**config.mk**
```make
export PLATFORM = ihp-sg13g2
export DESIGN_NAME = uart_host_ctrl
export DESIGN_NICKNAME = d
export VERILOG_FILES = /design/src/rtl/uart_host_pkg.sv /design/src/rtl/rise_detect.sv /design/src/rtl/uart_host_ctrl.sv
export SDC_FILE = /design/constraint.sdc
export NUM_CORES = 1
export LEC_CHECK = 0
export BUFFER_PORTS_ARGS = -buffer_cell sg13g2_buf_4
export CORE_MARGIN = 24
export CORE_UTILIZATION = 56
export DETAILED_ROUTE_END_ITERATION = 8
export GPL_ROUTABILITY_DRIVEN = 0
export PLACE_DENSITY_LB_ADDON = 0.2
export SKIP_CTS_REPAIR_TIMING = 1
export SYNTH_ARGS = -nofsm -noshare
export SYNTH_HDL_FRONTEND = slang
export SYNTH_HIERARCHICAL = 1
export SYNTH_SLANG_ARGS = --single-unit
```
**constraint.sdc**
```tcl
create_clock -name clk_i -period 1.2 [get_ports clk_i]
set_input_delay 0.06 -clock clk_i [delete_from_list [all_inputs] [get_ports clk_i]]
set_output_delay 0.06 -clock clk_i [all_outputs]
set_load 0.1 [all_outputs]
```
**src/rtl/uart_host_pkg.sv**
```systemverilog
// Shared types and opcodes for the UART host controller.
package uart_host_pkg;

  typedef enum logic [2:0] {
    ST_IDLE      = 3'd0,
    ST_LOAD      = 3'd1,
    ST_RUN       = 3'd2,
    ST_DUMP_RD   = 3'd3,
    ST_DUMP_REQ  = 3'd4,
    ST_DUMP_WAIT = 3'd5
  } state_e;

  localparam logic [7:0] OP_LOAD = 8'h01;
  localparam logic [7:0] OP_RUN  = 8'h02;
  localparam logic [7:0] OP_DUMP = 8'h03;

endpackage

```
**src/rtl/rise_detect.sv**
```systemverilog
// 1-bit rising-edge detector; the edge output is combinational from the
// current input and the registered previous value.
module rise_detect (
  input  logic clk_i,
  input  logic rst_n_i,
  input  logic d_i,
  output logic rise_o
);

  logic prev_q;

  always_ff @(posedge clk_i or negedge rst_n_i) begin
    if (!rst_n_i) prev_q <= 1'b0;
    else          prev_q <= d_i;
  end

  assign rise_o = d_i & ~prev_q;

endmodule

```
**src/rtl/uart_host_ctrl.sv**
```systemverilog
// Command-driven host controller: loads I-memory, runs the CPU for a bounded
// time and streams D-memory back over the UART transmitter.
//
// state        | meaning
// ST_IDLE      | wait for an opcode byte, addresses and run counter held at 0
// ST_LOAD      | each received byte is written to I-memory
// ST_RUN       | CPU out of reset until halt, timeout or host abort
// ST_DUMP_RD   | wait for an idle transmitter, then read D-memory
// ST_DUMP_REQ  | strobe the transmitter with the byte just read
// ST_DUMP_WAIT | wait for the transmitter to take the byte
module uart_host_ctrl
  import uart_host_pkg::*;
#(
  parameter int IMEM_BYTE_ADDR_WIDTH = 6,
  parameter int DMEM_BYTE_ADDR_WIDTH = 6,
  parameter int RUN_CNT_WIDTH        = 16
) (
  input  logic                            clk_i,
  input  logic                            rst_n_i,
  input  logic                            rx_ready_i,
  input  logic [7:0]                      rx_data_i,
  input  logic                            tx_empty_i,
  input  logic                            tx_error_i,
  input  logic                            cpu_halt_i,
  output logic                            cpu_rst_o,
  output logic                            tx_req_o,
  output logic                            imem_ctrl_o,
  output logic                            dmem_ctrl_o,
  output logic                            imem_wr_en_o,
  output logic [IMEM_BYTE_ADDR_WIDTH-1:0] imem_addr_o,
  output logic                            dmem_rd_en_o,
  output logic [DMEM_BYTE_ADDR_WIDTH-1:0] dmem_addr_o,
  output logic                            busy_o,
  output logic                            cmd_error_o
);

  localparam logic [IMEM_BYTE_ADDR_WIDTH-1:0] IMEM_LAST = '1;
  localparam logic [IMEM_BYTE_ADDR_WIDTH-1:0] IMEM_INC  = 1;
  localparam logic [DMEM_BYTE_ADDR_WIDTH-1:0] DMEM_LAST = '1;
  localparam logic [DMEM_BYTE_ADDR_WIDTH-1:0] DMEM_INC  = 1;
  localparam logic [RUN_CNT_WIDTH-1:0]        RUN_LAST  = '1;
  localparam logic [RUN_CNT_WIDTH-1:0]        RUN_INC   = 1;

  state_e                            state_q, state_d;
  logic [IMEM_BYTE_ADDR_WIDTH-1:0]   imem_addr_q, imem_addr_d;
  logic [DMEM_BYTE_ADDR_WIDTH-1:0]   dmem_addr_q, dmem_addr_d;
  logic [RUN_CNT_WIDTH-1:0]          run_cnt_q, run_cnt_d, run_cnt_inc;
  logic                              cmd_error_q, cmd_error_d;
  logic                              tx_req_q;
  logic                              rx_stb;
  logic                              in_dump;

  rise_detect u_rx_rise (
    .clk_i   (clk_i),
    .rst_n_i (rst_n_i),
    .d_i     (rx_ready_i),
    .rise_o  (rx_stb)
  );

  assign run_cnt_inc = run_cnt_q + RUN_INC;
  assign in_dump     = (state_q == ST_DUMP_RD) || (state_q == ST_DUMP_REQ) ||
                       (state_q == ST_DUMP_WAIT);

  always_comb begin
    state_d      = state_q;
    imem_addr_d  = imem_addr_q;
    dmem_addr_d  = dmem_addr_q;
    run_cnt_d    = '0;
    cmd_error_d  = cmd_error_q;
    imem_wr_en_o = 1'b0;
    dmem_rd_en_o = 1'b0;
    case (state_q)
      ST_IDLE: begin
        imem_addr_d = '0;
        dmem_addr_d = '0;
        if (rx_stb) begin
          case (rx_data_i)
            OP_LOAD: begin state_d = ST_LOAD;    cmd_error_d = 1'b0; end
            OP_RUN:  begin state_d = ST_RUN;     cmd_error_d = 1'b0; end
            OP_DUMP: begin state_d = ST_DUMP_RD; cmd_error_d = 1'b0; end
            default: cmd_error_d = 1'b1;
          endcase
        end
      end
      ST_LOAD: begin
        if (rx_stb) begin
          imem_wr_en_o = 1'b1;
          imem_addr_d  = imem_addr_q + IMEM_INC;
          if (imem_addr_q == IMEM_LAST) state_d = ST_IDLE;
        end
      end
      ST_RUN: begin
        // Compare the incremented count so the longest run is 2**W-1 cycles.
        run_cnt_d = run_cnt_inc;
        if (cpu_halt_i || rx_stb || (run_cnt_inc == RUN_LAST)) begin
          state_d   = ST_IDLE;
          run_cnt_d = '0;
        end
      end
      ST_DUMP_RD: begin
        if (tx_empty_i) begin
          dmem_rd_en_o = 1'b1;
          state_d      = ST_DUMP_REQ;
        end
      end
      ST_DUMP_REQ: begin
        dmem_addr_d = dmem_addr_q + DMEM_INC;
        state_d     = (dmem_addr_q == DMEM_LAST) ? ST_IDLE : ST_DUMP_WAIT;
      end
      ST_DUMP_WAIT: begin
        if (!tx_empty_i) state_d = ST_DUMP_RD;
      end
      default: state_d = ST_IDLE;
    endcase

    // A transmitter fault aborts the dump whatever the state wanted to do.
    if (in_dump && tx_error_i) begin
      state_d      = ST_IDLE;
      cmd_error_d  = 1'b1;
      dmem_rd_en_o = 1'b0;
    end
  end

  always_ff @(posedge clk_i or negedge rst_n_i) begin
    if (!rst_n_i) begin
      state_q     <= ST_IDLE;
      imem_addr_q <= '0;
      dmem_addr_q <= '0;
      run_cnt_q   <= '0;
      cmd_error_q <= 1'b0;
      tx_req_q    <= 1'b0;
    end else begin
      state_q     <= state_d;
      imem_addr_q <= imem_addr_d;
      dmem_addr_q <= dmem_addr_d;
      run_cnt_q   <= run_cnt_d;
      cmd_error_q <= cmd_error_d;
      tx_req_q    <= (state_d == ST_DUMP_REQ);
    end
  end

  assign cpu_rst_o   = (state_q != ST_RUN) || !rst_n_i;
  assign imem_ctrl_o = cpu_rst_o;
  assign dmem_ctrl_o = cpu_rst_o;
  assign busy_o      = (state_q != ST_IDLE);
  assign tx_req_o    = tx_req_q;
  assign cmd_error_o = cmd_error_q;
  assign imem_addr_o = imem_addr_q;
  assign dmem_addr_o = dmem_addr_q;

endmodule

```
After elaboration in Yosys (flattened, before gate mapping) --
Cells that the tools add are included.
Word-level totals: bits in registers 34, logic and storage cells 66
Cells by class: $add $sub $neg 3, equal/unequal tests 14, mux-type cells 24, bitwise gates (word level) 2, reductions and logical operators 16
Operators with widths (count):
- $mux W16 | 2
- $mux W3 | 8
- $pmux W6 S2 | 2
- $pmux W3 S6 | 1
- $add A16 B1 Y16 const B | 1
- $eq A16 B16 Y1 const B | 1
- $eq A8 B2 Y1 const B | 2
- $add A6 B1 Y6 const B | 2
- $eq A6 B6 Y1 const B | 2
- $eq A3 B3 Y1 const B | 3
- $mux W1 | 9
- $pmux W3 S3 | 1
- $eq A8 B1 Y1 const B | 1
- $reduce_bool A2 Y1 | 4
- $eq A3 B2 Y1 const B | 2
- $mux W6 | 1
- $logic_or A1 B1 Y1 | 5
- $reduce_and A2 Y1 | 2
- $eq A3 B1 Y1 const B | 1
- $logic_not A3 Y1 | 1
- $ne A3 B2 Y1 const B | 1
- $reduce_bool A3 Y1 | 1
- $reduce_or A3 Y1 | 1
- $ne A2 B2 Y1 const B | 1
- 4 further kinds | 4

Logic depth before layout (Yosys ltp) --
Gate-level depths: netlist (run 1).
depth after elaboration 8, mapped depth 7

Modules after synthesis --
Netlist (run 1), hierarchy kept.
Modules (own cells, without submodules):
- uart_host_ctrl | times used 1, cells each 197, area each 3229.3 sq um
- rise_detect | times used 1, cells each 2, area each 61.7 sq um

Worst setup path before layout (run 1) --
Ideal clock, no wire load.
path kind register -> register, start reg dmem_addr_q[1] (netlist: dmem_addr_o[1]), end reg tx_req_q (netlist: tx_req_o), library setup time 0.329 ns, arrival 1.683 ns, setup slack -0.812 ns, cell stages (with the launch flop) 6, buffers on the path 0, cells stage by stage dfrbpq_1 > and4_1 > nand3_1 > a22oi_1 > o21ai_1 > nor2b_1
On the way: word-level cells in the longest chain between the ends 5
Ends and longest elaborated chain:
- from (decl) | RTL line uart_host_ctrl.sv:46 | logic [DMEM_BYTE_ADDR_WIDTH-1:0] dmem_addr_q, dmem_addr_d;
- from (signal assigned) | RTL line uart_host_ctrl.sv:135 | dmem_addr_q <= dmem_addr_d;
- $eq A6 B6 Y1 | RTL line uart_host_ctrl.sv:108 | state_d = (dmem_addr_q == DMEM_LAST) ? ST_IDLE : ST_DUMP_WAIT;
- $mux W3 | RTL line uart_host_ctrl.sv:108
- $pmux W3 S6 | RTL line uart_host_ctrl.sv:72 | case (state_q)
- $mux W3 | RTL line uart_host_ctrl.sv:117 | if (in_dump && tx_error_i) begin
- $eq A3 B3 Y1 | RTL line uart_host_ctrl.sv:138 | tx_req_q <= (state_d == ST_DUMP_REQ);
- to (signal assigned) | RTL line uart_host_ctrl.sv:138
- to (decl) | RTL line uart_host_ctrl.sv:49 | logic tx_req_q;
No other way between the ends. A chain may end at the register's enable or synchronous reset.

==> metrics.yaml, run 1 <==
sta:
  worstMarginPinSlew_ps: 274
  setup_viol: 1
  setup_slack_ps: -49.4
  drv_slew: 0
  tns_ps: -49.4
  max_freq_ghz: 0.800
  rsz0062_at_grt: "yes"
  drv_fanout: 0
  min_period_ps: 1250
  finalCritPeriodShare_pct: 104
  slew_headroom_pct: 89.1
  skew_ps: 6.97
  finalHoldViolCount: 0
clocking:
  clock_path_buffers: 2
  path_clk_slew_ps: 40
  cts.sinks: 34
  cts_tree: "built"
  clk_latency_ps: 220
  root_buffer: "buf_4"
  cts_htree_levels: 3
  numCtsBuffers: 9
critical_path:
  critPathMaxFanout: 5
  setup.worst_path.start: "dmem_addr_o[2]$_DFFE_PN0P_"
  critPathCaptureType: "output port"
  startpoint_type: "register"
  critPathKind: "reg2out"
  reg2reg_from: "run_cnt_q[13]$_DFF_PN0_"
  worstReg2RegEnd: "state_q[1]$_DFF_PN0_"
  required_ps: 1140
  arrival_ps: 1190
  r2r_cells: 6
  r2r_slack_ps: 50
floorplanning:
  die_h_um: 125
  die_w_um: 125
  top_level_ports: 34
  die-area_mm2: 0.0155
  rows: 19
  initial_core_util_pct: 60.0
  coreArea_mm2: 0.00548
  nWellTaps: 0
cells_and_area:
  final_common_cell: "buf_4"
  num_antenna_cells: 0
  syn2layout_area_growth_pct: 28.7
  drive_above_1_share_pct: 22.0
  layout_common_cells: "42 x buf_4, 36 x buf_1, 25 x nor2_1, 24 x dfrbpq_1, 18 x inv_1"
  nets: 291
drt:
  vias: 1684
  detail_route.iter0.violations: 68
  first_pass_iters: 5
  ant_nets: 0
  routedWlPerCell_um: 23.3
  wl_um: 6560
  drc: 0
  avgViaCountPerCell: 5.97
yosys:
  yosysSeqAreaShare_pct: 50.6
  synth_comb_area_leader: "simple AND/OR/NAND/NOR gates"
  synth_top_cell_area_share_pct: 50.6
  synth.distinct_cells: 30
  synthTopCellsByArea: "dfrbpq_1 51%, nor2_1 5.5%, xor2_1 4.9%, nand3_1 3.3%, nand2_1 3.1%"
  ys_ff_latch: 34
  synth_top_area_cell: "dfrbpq_1"
  syn_area_per_cell_um2: 16.5
  synthCells: 199
  yosysWarnings: 4
  syn_nets: 213
  synth_compound_area_share_pct: 8.21
  syn_area_mm2: 0.00329
  synth-xor-area-share_pct: 6.62
  muxShareOfSynthArea_pct: 2.76
  yosys.area_share.simple_pct: 27.8
power_and_ir_drop:
  vdd_ir_drop_max_v: 0.00411
  powerDensity_mw_per_mm2: 608
  p_leak_nw: 103
  finalPower_w: 0.00258
flow_run:
  maxCapViolCount: 0
place:
  port_buffers: 33
  pre_cts_ws_ps: 44.1
  place_hpwl_um: 4910
global_routing:
  grt_max_degree: 9
  grt_pass1_wl_um: 10100
  grt_pass1_vias: 1591
  grt_overflow: 0
  grt_use_total_pct: 5.89
  antenna_found_initial: 0
run_status:
  status: "finished with violations"
  violations: "setup timing"
worst_hold_path:
  hold_path.class: "in2async"
-- synthesized netlist by cell type, drive strengths merged --
cell type,number
dfrbpq,34
nor2,25
nand2,15
inv,13
nand3,12
o21ai,11
xor2,11
a22oi,8
nor3,8
buf,6
nand2b,6
nor2b,6
a21oi,5
and2,5
mux2,5
nand3b,4
nand4,4
nor4,4
xnor2,4
a21o,3
and4,3
or2,3
and3,2
or4,2
-- per-layer routing --
metal   up-vias  wire length [µm]  track usage [%]
Metal3       50              2600             8.66
Metal2      762              3750             15.7
Metal4        0               210                0
Metal5        -                 0                0
Metal1      872                 -                -
-- worst max-delay path, stage by stage (launching register included) --
cell,delay [ps]
dfrbpq_2,200
and4_1,200
nand3_1,140
a22oi_1,110
o21ai_1,90
nor2b_2,90
buf_8,130
-- stage by stage --
stage	area [µm²]	utilization, %	instances	hold slack [ps]
after floorplan	3330	-	199	92.2
after global placement	3860	70.4	244	156
after detailed placement	3860	70.4	244	156
after CTS	4030	73.6	260	-87.6
after global routing	4240	77.3	282	14.5
final	4240	77.3	282	38.2
-- how the worst max path moves through the flow --
stage	to	slack [ps]	depth (start not counted)
2_1_floorplan	tx_req_o$_DFF_PN0_	-260	5
3_3_place_gp	state_q[1]$_DFF_PN0_	90	6
3_5_place_dp	state_q[1]$_DFF_PN0_	40	6
4_1_cts	dmem_rd_en_o	-110	6
5_1_grt	dmem_rd_en_o	-150	6
6_report	dmem_rd_en_o	-50	6
-- state kept, by name, summed over array words and instances (netlist names) --
register / flops
cmd_error_o: 1
dmem_addr_o: 6
imem_addr_o: 6
run_cnt_q: 16
state_q: 3
tx_req_o: 1
u_rx_rise/prev_q: 1
-- final cells by class --
type	count	area [µm²]
Multi-Input combinational cell	146	1500
Inverter	13	72.6
Fill cell	253	1240
Timing Repair Buffer	73	807
Sequential cell	34	1680
Clock buffer	10	138
Clock inverter	6	32.7
-- logic make-up (layout without fill, tap and decap cells) --
logic type             after synthesis  after routing
AO/OA/AOI/OAI                       27             27
flip-flops                          34             34
multiplexers                         5              5
AND/OR/NAND/NOR                     99             99
buffers and inverters               19            102
XOR/XNOR                            15             15
-- power breakdown --
part / internal [W] / switching, W / total, W
clock network: 0.000299 / 0.000281 / 0.000580
registers: 0.00157 / 0.0000143 / 0.00159
logic: 0.000134 / 0.000276 / 0.000410
total: 0.00200 / 0.000571 / 0.00258
(Power assumes the default switching activity.)
==> inputs of run 2 (changes only) <==
--- a/config.mk
+++ b/config.mk
@@ -6,8 +6,10 @@
 export NUM_CORES = 1
 export LEC_CHECK = 0
 export BUFFER_PORTS_ARGS = -buffer_cell sg13g2_buf_4
+export CELL_PAD_IN_SITES_DETAIL_PLACEMENT = 1
+export CELL_PAD_IN_SITES_GLOBAL_PLACEMENT = 2
 export CORE_MARGIN = 24
-export CORE_UTILIZATION = 56
+export CORE_UTILIZATION = 40
 export DETAILED_ROUTE_END_ITERATION = 8
 export GPL_ROUTABILITY_DRIVEN = 0
 export PLACE_DENSITY_LB_ADDON = 0.2
==> constraint.sdc (replaced) <==
create_clock -name clk_i -period 1.45 [get_ports clk_i]
set_input_delay 0.0725 -clock clk_i [delete_from_list [all_inputs] [get_ports clk_i]]
set_output_delay 0.0725 -clock clk_i [all_outputs]
set_load 0.1 [all_outputs]
==> run 2 against run 1 <==
The run now ends clean. Clock power shrank 15%. Non-clock buffer count shrank 27. Utilization shrank 26 points. First-iteration DRC count grew 85%. Sequential power shrank 17%. Largest power group unchanged. Highest routed layer unchanged.
==> metrics.yaml, run 2 (synthesized netlist as in run 1, its figures left out) <==
floorplanning:
  initial_core_util_pct: 42.0  # was 60.0%
  rows: 23  # was 19
  die_h_um: 139  # was 125 µm
  coreArea_mm2: 0.00785  # was 0.00548 mm²
  die-area_mm2: 0.0192  # was 0.0155 mm²
  nWellTaps: 0  # unchanged
  top_level_ports: 34  # unchanged
  die_w_um: 139  # was 125 µm
place:
  post-place-cells: 237  # was 244
  place_hpwl_um: 5200  # was 4910 µm
  port_buffers: 33  # unchanged
sta:
  skew_ps: 5.98  # was 6.97 ps
  finalCritPeriodShare_pct: 91.1
  worstMarginPinSlew_ps: 319  # was 274 ps
  finalHoldViolCount: 0  # unchanged
  drv_fanout: 0  # unchanged
  max_freq_ghz: 0.757
  tns_ps: 0  # was -49.4 ps
  slew_headroom_pct: 87.3  # was 89.1%
  min_period_ps: 1320
  rsz0062_at_grt: "no"  # was yes
  drv_slew: 0  # unchanged
  setup_viol: 0  # was 1
cells_and_area:
  nets: 264  # was 291
  multi_input_area_mm2: 0.00150  # about the same
  final_cells: 255  # was 282
  final_common_cell: "buf_4"  # unchanged
  fillCellCount: 544  # was 253
  seqCellArea_mm2: 0.00168  # about the same
  drive_above_1_share_pct: 22.7  # was 22.0%
  syn2layout_area_growth_pct: 22.3  # was 28.7%
  top_register: "run_cnt_q"  # unchanged
  layout_common_cells: "41 x buf_4, 25 x nor2_1, 25 x dfrbpq_1, 19 x inv_1, 14 x nand2_1"  # was 42 x buf_4, 36 x buf_1, 25 x nor2_1, 24 x dfrbpq_1, 18 x inv_1
  largest_reg_flops: 16  # unchanged
  fin_util_pct: 51.3  # was 77.3%
  num_antenna_cells: 0  # unchanged
drt:
  wl_um: 6630  # was 6560 µm
  avgViaCountPerCell: 5.91  # was 5.97
  first_pass_iters: 4  # was 5
  drc: 0  # unchanged
  routedWlPerCell_um: 26.0  # was 23.3 µm
  detail_route.iter0.violations: 126  # was 68
  vias: 1506  # was 1684
  ant_nets: 0  # unchanged
clocking:
  cts.sinks: 34  # unchanged
  cts_htree_levels: 3  # unchanged
  clock_path_buffers: 2  # unchanged
  path_clk_slew_ps: 40  # about the same
  cts_tree: "built"  # unchanged
  numCtsBuffers: 9  # unchanged
  root_buffer: "buf_4"  # unchanged
  clk_latency_ps: 230  # was 220 ps
power_and_ir_drop:
  p_leak_nw: 235  # was 103 nW
  vdd_ir_drop_max_v: 0.00333  # was 0.00411 V
  powerDensity_mw_per_mm2: 531  # was 608 mW/mm²
critical_path:
  critPathMaxFanout: 7  # was 5
  worstPathCellList: "and4_1 > nand3_1 > a22oi_1 > o21ai_1 > nor2b_2 > buf_8"  # unchanged
  critPathKind: "reg2out"  # unchanged
  path_buf_inv: 1  # unchanged
  arrival_ps: 1250  # was 1190 ps
  startpoint_type: "register"  # unchanged
  path_delay_family: "simple AND/OR/NAND/NOR gates"  # unchanged
  critPathCaptureType: "output port"  # unchanged
  required_ps: 1380  # was 1140 ps
  cp_slowest_cell: "dfrbpq_2"  # unchanged
  slowest_delay_ps: 220  # was 200 ps
global_routing:
  grt_max_degree: 9  # unchanged
  antenna_found_initial: 0  # unchanged
  grt_pass1_wl_um: 10500  # was 10100 µm
  grt_overflow: 0  # unchanged
  grt_pass1_vias: 1646  # was 1591
  grt_use_total_pct: 4.88  # was 5.89%
flow_run:
  maxCapViolCount: 0  # unchanged
run_status:
  status: "completed"  # was finished with violations
worst_hold_path:
  hold_path.class: "in2reg"  # was in2async
==> run 2: cell count changes in the layout (fill, tap and decap cells not counted), sizes merged <==
cell / previous run / this run
buf: 81 / 54
==> run 2: where the power goes <==
group | switching, W | internal, W
clock network | 0.000247 | 0.000247
logic | 0.000217 | 0.000100
registers | 0.0000225 | 0.00130
==> run 2: worst paths after layout <==
| check | from | endpoint | slack (ps) | cells past startpoint |
|---|---|---|---|---|
| worst max-delay path | dmem_addr_o[1]$_DFFE_PN0P_ | dmem_rd_en_o | 130 | 6 |
| worst min-delay path | tx_empty_i | state_q[2]$_DFF_PN0_ | 40 | 3 |
| worst max register to register | run_cnt_q[13]$_DFF_PN0_ | run_cnt_q[12]$_DFF_PN0_ | 290 | 6 |
| worst min register to register | imem_addr_o[4]$_DFFE_PN0P_ | imem_addr_o[4]$_DFFE_PN0P_ | 330 | 2 |
| max in group asynchronous | rst_n_i | run_cnt_q[9]$_DFF_PN0_ | 1090 | 2 |
| min in group asynchronous | rst_n_i | state_q[0]$_DFF_PN0_ | 50 | 1 |
==> run 2: worst reg2reg max path, stage delays in order (launching register included) <==
cell and delay [ps]:
dfrbpq_1 220, nand4_1 150, nor3_2 130, nand3_1 140, o21ai_1 140, buf_1 200
nor2_1 80
==> run 2: routing by layer <==
layer | part of all wire, % | track usage (%) | routed length (µm) | up-vias
Metal3 | 41 | 7.15 | 2700 | 4
Metal5 | 0 | 0 | 0 | -
Metal4 | 0.21 | 0 | 14 | 0
Metal2 | 59 | 13.1 | 3920 | 684
Metal1 | - | - | - | 818
==> run 2: final cells by class <==
| class | count | area share [%] |
|---|---|---|
| inverter | 13 | 1.76 |
| clock buffer | 10 | 3.43 |
| timing repair buffer | 46 | 15.0 |
| multi-input combinational | 146 | 37.2 |
| clock inverter | 6 | 0.812 |
| sequential | 34 | 41.8 |
==> run 2: metrics by stage <==
step / instance area [µm²] / setup slack, ps / power, W / hold slack [ps]
after global routing: 4020 / 7.71 / 0.00221 / 27.0
final: 4020 / 129 / 0.00214 / 41.1
after floorplan: 3330 / -13.3 / 0.00154 / 105
after global placement: 3810 / 304 / 0.00164 / 168
after detailed placement: 3810 / 290 / 0.00165 / 170
after CTS: 3980 / 36.7 / 0.00215 / -76.4
==> inputs of run 3 (changes only) <==
--- a/config.mk
+++ b/config.mk
@@ -5,11 +5,12 @@
 export SDC_FILE = /design/constraint.sdc
 export NUM_CORES = 1
 export LEC_CHECK = 0
+export ABC_AREA = 1
 export BUFFER_PORTS_ARGS = -buffer_cell sg13g2_buf_4
 export CELL_PAD_IN_SITES_DETAIL_PLACEMENT = 1
 export CELL_PAD_IN_SITES_GLOBAL_PLACEMENT = 2
 export CORE_MARGIN = 24
-export CORE_UTILIZATION = 40
+export CORE_UTILIZATION = 38
 export DETAILED_ROUTE_END_ITERATION = 8
 export GPL_ROUTABILITY_DRIVEN = 0
 export PLACE_DENSITY_LB_ADDON = 0.2
==> run 3 against run 2 <==
The run now ends with setup timing unresolved. Synthesized cell count rose by 2.0%. Non-clock buffer count rose by 21. Area after synthesis fell by 5.8%. Total power rose by 20%. Worst hold slack improved by 2.7 ps. Design area rose by 1.8%. Count of clock-buffer cells in the layout did not move. Utilization rose by 0.90 points. Fmax fell by 16%. Cell count rose by 11%. Critical endpoint is now run_cnt_q[15]$_DFF_PN0_.
==> metrics.yaml, run 3 <==
cells_and_area:
  final_common_cell: "buf_4"  # unchanged
  num_antenna_cells: 0  # unchanged
  largest_reg_flops: 16  # unchanged
  fillCellCount: 553  # was 544
  final_cells: 283  # was 255
  top_register: "run_cnt_q"  # unchanged
  drive_above_1_share_pct: 29.7  # was 22.7%
  nets: 292  # was 264
  seqCellArea_mm2: 0.00169  # was 0.00168 mm²
  syn2layout_area_growth_pct: 32.1  # was 22.3%
  layout_common_cells: "42 x buf_4, 37 x inv_1, 29 x nor2_1, 28 x buf_1, 23 x dfrbpq_1"  # was 41 x buf_4, 25 x nor2_1, 25 x dfrbpq_1, 19 x inv_1, 14 x nand2_1
  multi_input_area_mm2: 0.00129  # was 0.00150 mm²
power_and_ir_drop:
  vdd_ir_drop_max_v: 0.00434  # was 0.00333 V
  p_leak_nw: 228  # was 235 nW
  powerDensity_mw_per_mm2: 626  # was 531 mW/mm²
yosys:
  syn_area_per_cell_um2: 15.3  # was 16.5 µm²
  synthCells: 203  # was 199
  synth_ff_type: "dfrbpq_1"  # unchanged
  syn_nets: 217  # was 213
  yosysWarnings: 4  # unchanged
  synthTopCellsByArea: "dfrbpq_1 54%, nor2_1 7.3%, inv_1 5.4%, nand2_1 4.4%, a21oi_1 4.1%"  # was dfrbpq_1 51%, nor2_1 5.5%, xor2_1 4.9%, nand3_1 3.3%, nand2_1 3.1%
  yosysMostFrequentCell: "dfrbpq_1"  # unchanged
  yosysSeqAreaShare_pct: 53.7  # was 50.6%
  synth.distinct_cells: 24  # was 30
  synth_top_cell_area_share_pct: 53.7  # was 50.6%
  yosys-top-cells-count: "34 x dfrbpq_1, 31 x inv_1, 31 x nor2_1"  # was 34 x dfrbpq_1, 25 x nor2_1, 14 x nand2_1
  ys_ff_latch: 34  # unchanged
  synth_top_area_cell: "dfrbpq_1"  # unchanged
  syn_area_mm2: 0.00310  # was 0.00329 mm²
sta:
  drv_fanout: 0  # unchanged
  slew_headroom_pct: 89.7  # was 87.3%
  worstMarginPinSlew_ps: 259  # was 319 ps
  setup_slack_ps: -132  # was 129 ps
  whs_ps: 43.8  # was 41.1 ps
  setup_viol: 18  # was 0
  drv_slew: 0  # unchanged
  rsz0062_at_grt: "yes"  # was no
  skew_ps: 8.27  # was 5.98 ps
  finalCritPeriodShare_pct: 109  # was 91.1%
  max_freq_ghz: 0.632  # was 0.757 GHz
  min_period_ps: 1580  # was 1320 ps
  finalHoldViolCount: 0  # unchanged
clocking:
  cts_tree: "built"  # unchanged
  cts.sinks: 34  # unchanged
  clock_path_buffers: 2  # unchanged
  clk_latency_ps: 220  # was 230 ps
  numCtsBuffers: 9  # unchanged
  root_buffer: "buf_4"  # unchanged
  path_clk_slew_ps: 50  # was 40 ps
  cts_htree_levels: 3  # unchanged
floorplanning:
  die_w_um: 138  # was 139 µm
  nWellTaps: 0  # unchanged
  rows: 23  # unchanged
  initial_core_util_pct: 39.5  # was 42.0%
  die_h_um: 138  # was 139 µm
  die-area_mm2: 0.0191  # was 0.0192 mm²
  coreArea_mm2: 0.00785  # unchanged
  top_level_ports: 34  # unchanged
worst_hold_path:
  hold_path.class: "in2reg"  # unchanged
critical_path:
  critPathMaxFanout: 8  # was 7
  startpoint_type: "register"  # unchanged
  arrival_ps: 1680  # was 1250 ps
  required_ps: 1540  # was 1380 ps
  critPathCaptureType: "register"  # was output port
  critPathKind: "reg2reg"  # was reg2out
drt:
  routedWlPerCell_um: 23.7  # was 26.0 µm
  wl_um: 6710  # was 6630 µm
  wl_metal2_um: 3930  # was 3920 µm
  detail_route.iter0.violations: 85  # was 126
  vias: 1566  # was 1506
  first_pass_iters: 4  # unchanged
  ant_nets: 0  # unchanged
  wl_metal3_um: 2730  # was 2700 µm
  drc: 0  # unchanged
  wl_metal4_um: 36  # was 14 µm
  avgViaCountPerCell: 5.53  # was 5.91
place:
  pre_cts_ws_ps: -99.1  # was 290 ps
  place_hpwl_um: 5340  # was 5200 µm
  port_buffers: 33  # unchanged
  post-place-cells: 262  # was 237
global_routing:
  grt_pass1_vias: 1677  # was 1646
  grt_overflow: 0  # unchanged
  antenna_found_initial: 0  # unchanged
  grt_pass1_wl_um: 10700  # was 10500 µm
  grt_max_degree: 9  # unchanged
  grt_use_total_pct: 4.99  # was 4.88%
flow_run:
  maxCapViolCount: 0  # unchanged
run_status:
  violations: "setup timing"
  status: "finished with violations"  # was completed
==> run 3: changes by cell type after synthesis, moves of 5 or more <==
| cell | before | now |
|---|---|---|
| nand2_1 | 14 | 19 |
| nor2_1 | 25 | 31 |
| a21oi_1 | 5 | 14 |
| mux2_1 | 5 | 0 |
| nand3_1 | 12 | 5 |
| inv_1 | 13 | 31 |
| xor2_1 | 11 | 1 |
| a22oi_1 | 8 | 2 |
==> run 3: where the power goes <==
part / switching [W] / internal [W] / total, W
Clock: 0.000242 / 0.000248 / 0.000490
Combinational: 0.000476 / 0.000182 / 0.000659
Sequential: 0.0000434 / 0.00137 / 0.00142
==> run 3: final cells by class <==
type | instances | share of cell area (%)
Multi-Input combinational cell | 134 | 31.5
Clock buffer | 10 | 3.37
Sequential cell | 34 | 41.2
Timing Repair Buffer | 67 | 18.9
Inverter | 32 | 4.30
Clock inverter | 6 | 0.798
==> run 3: cells by family (layout without fill, tap and decap cells) <==
| family | after synthesis | after routing | synth area share [%] |
|---|---|---|---|
| AO/OA/AOI/OAI | 27 | 27 | 8.19 |
| AND/OR/NAND/NOR | 103 | 103 | 29.3 |
| buffers and inverters | 35 | 115 | 6.91 |
| XOR/XNOR | 4 | 4 | 1.87 |
| flip-flops | 34 | 34 | 53.7 |
==> run 3: final timing paths <==
path | slack, ps | cells after the start | end | from
worst max-delay path | -130 | 14 | run_cnt_q[15]$_DFF_PN0_ | run_cnt_q[3]$_DFF_PN0_
worst min-delay path | 40 | 3 | cmd_error_o$_DFFE_PN0P_ | tx_error_i
worst max register to register | -130 | 14 | run_cnt_q[15]$_DFF_PN0_ | run_cnt_q[3]$_DFF_PN0_
worst min register to register | 300 | 1 | imem_addr_o[0]$_DFFE_PN0P_ | imem_addr_o[0]$_DFFE_PN0P_
max in group asynchronous | 900 | 3 | run_cnt_q[7]$_DFF_PN0_ | rst_n_i
min in group asynchronous | 60 | 1 | u_rx_rise/prev_q$_DFF_PN0_ | rst_n_i
==> run 3: per-layer routing <==
layer / vias up / part of all wire, % / global-route usage [%]
Metal1: 838 / - / -
Metal2: 713 / 59 / 13.3
Metal3: 11 / 41 / 7.39
Metal4: 4 / 0.54 / 0
Metal5: - / 0.045 / 0
==> run 3: worst max-delay path, cell delays in order, from the launching register on <==
cell      delay [ps]
dfrbpq_2         190
nand2_2           70
nor2_2            70
nand4_1          140
nor3_2           130
nand4_1          110
buf_2            120
nor2_2            80
buf_1             80
xnor2_1           90
nor2b_1           60
nand2_2           40
nand2_2           70
buf_4            110
nor2b_1           70
==> run 3: stage by stage <==
stage / setup TNS, ps / util [%] / area (µm²) / total power, W
after detailed placement: -1250 / 48.3 / 3790 / 0.00208
after floorplan: -1350 / - / 3140 / 0.00187
after global placement: -19.7 / 48.3 / 3790 / 0.00207
after CTS: -1790 / 50.5 / 3960 / 0.00257
after global routing: -4940 / 52.2 / 4100 / 0.00269
final: -2080 / 52.2 / 4100 / 0.00256
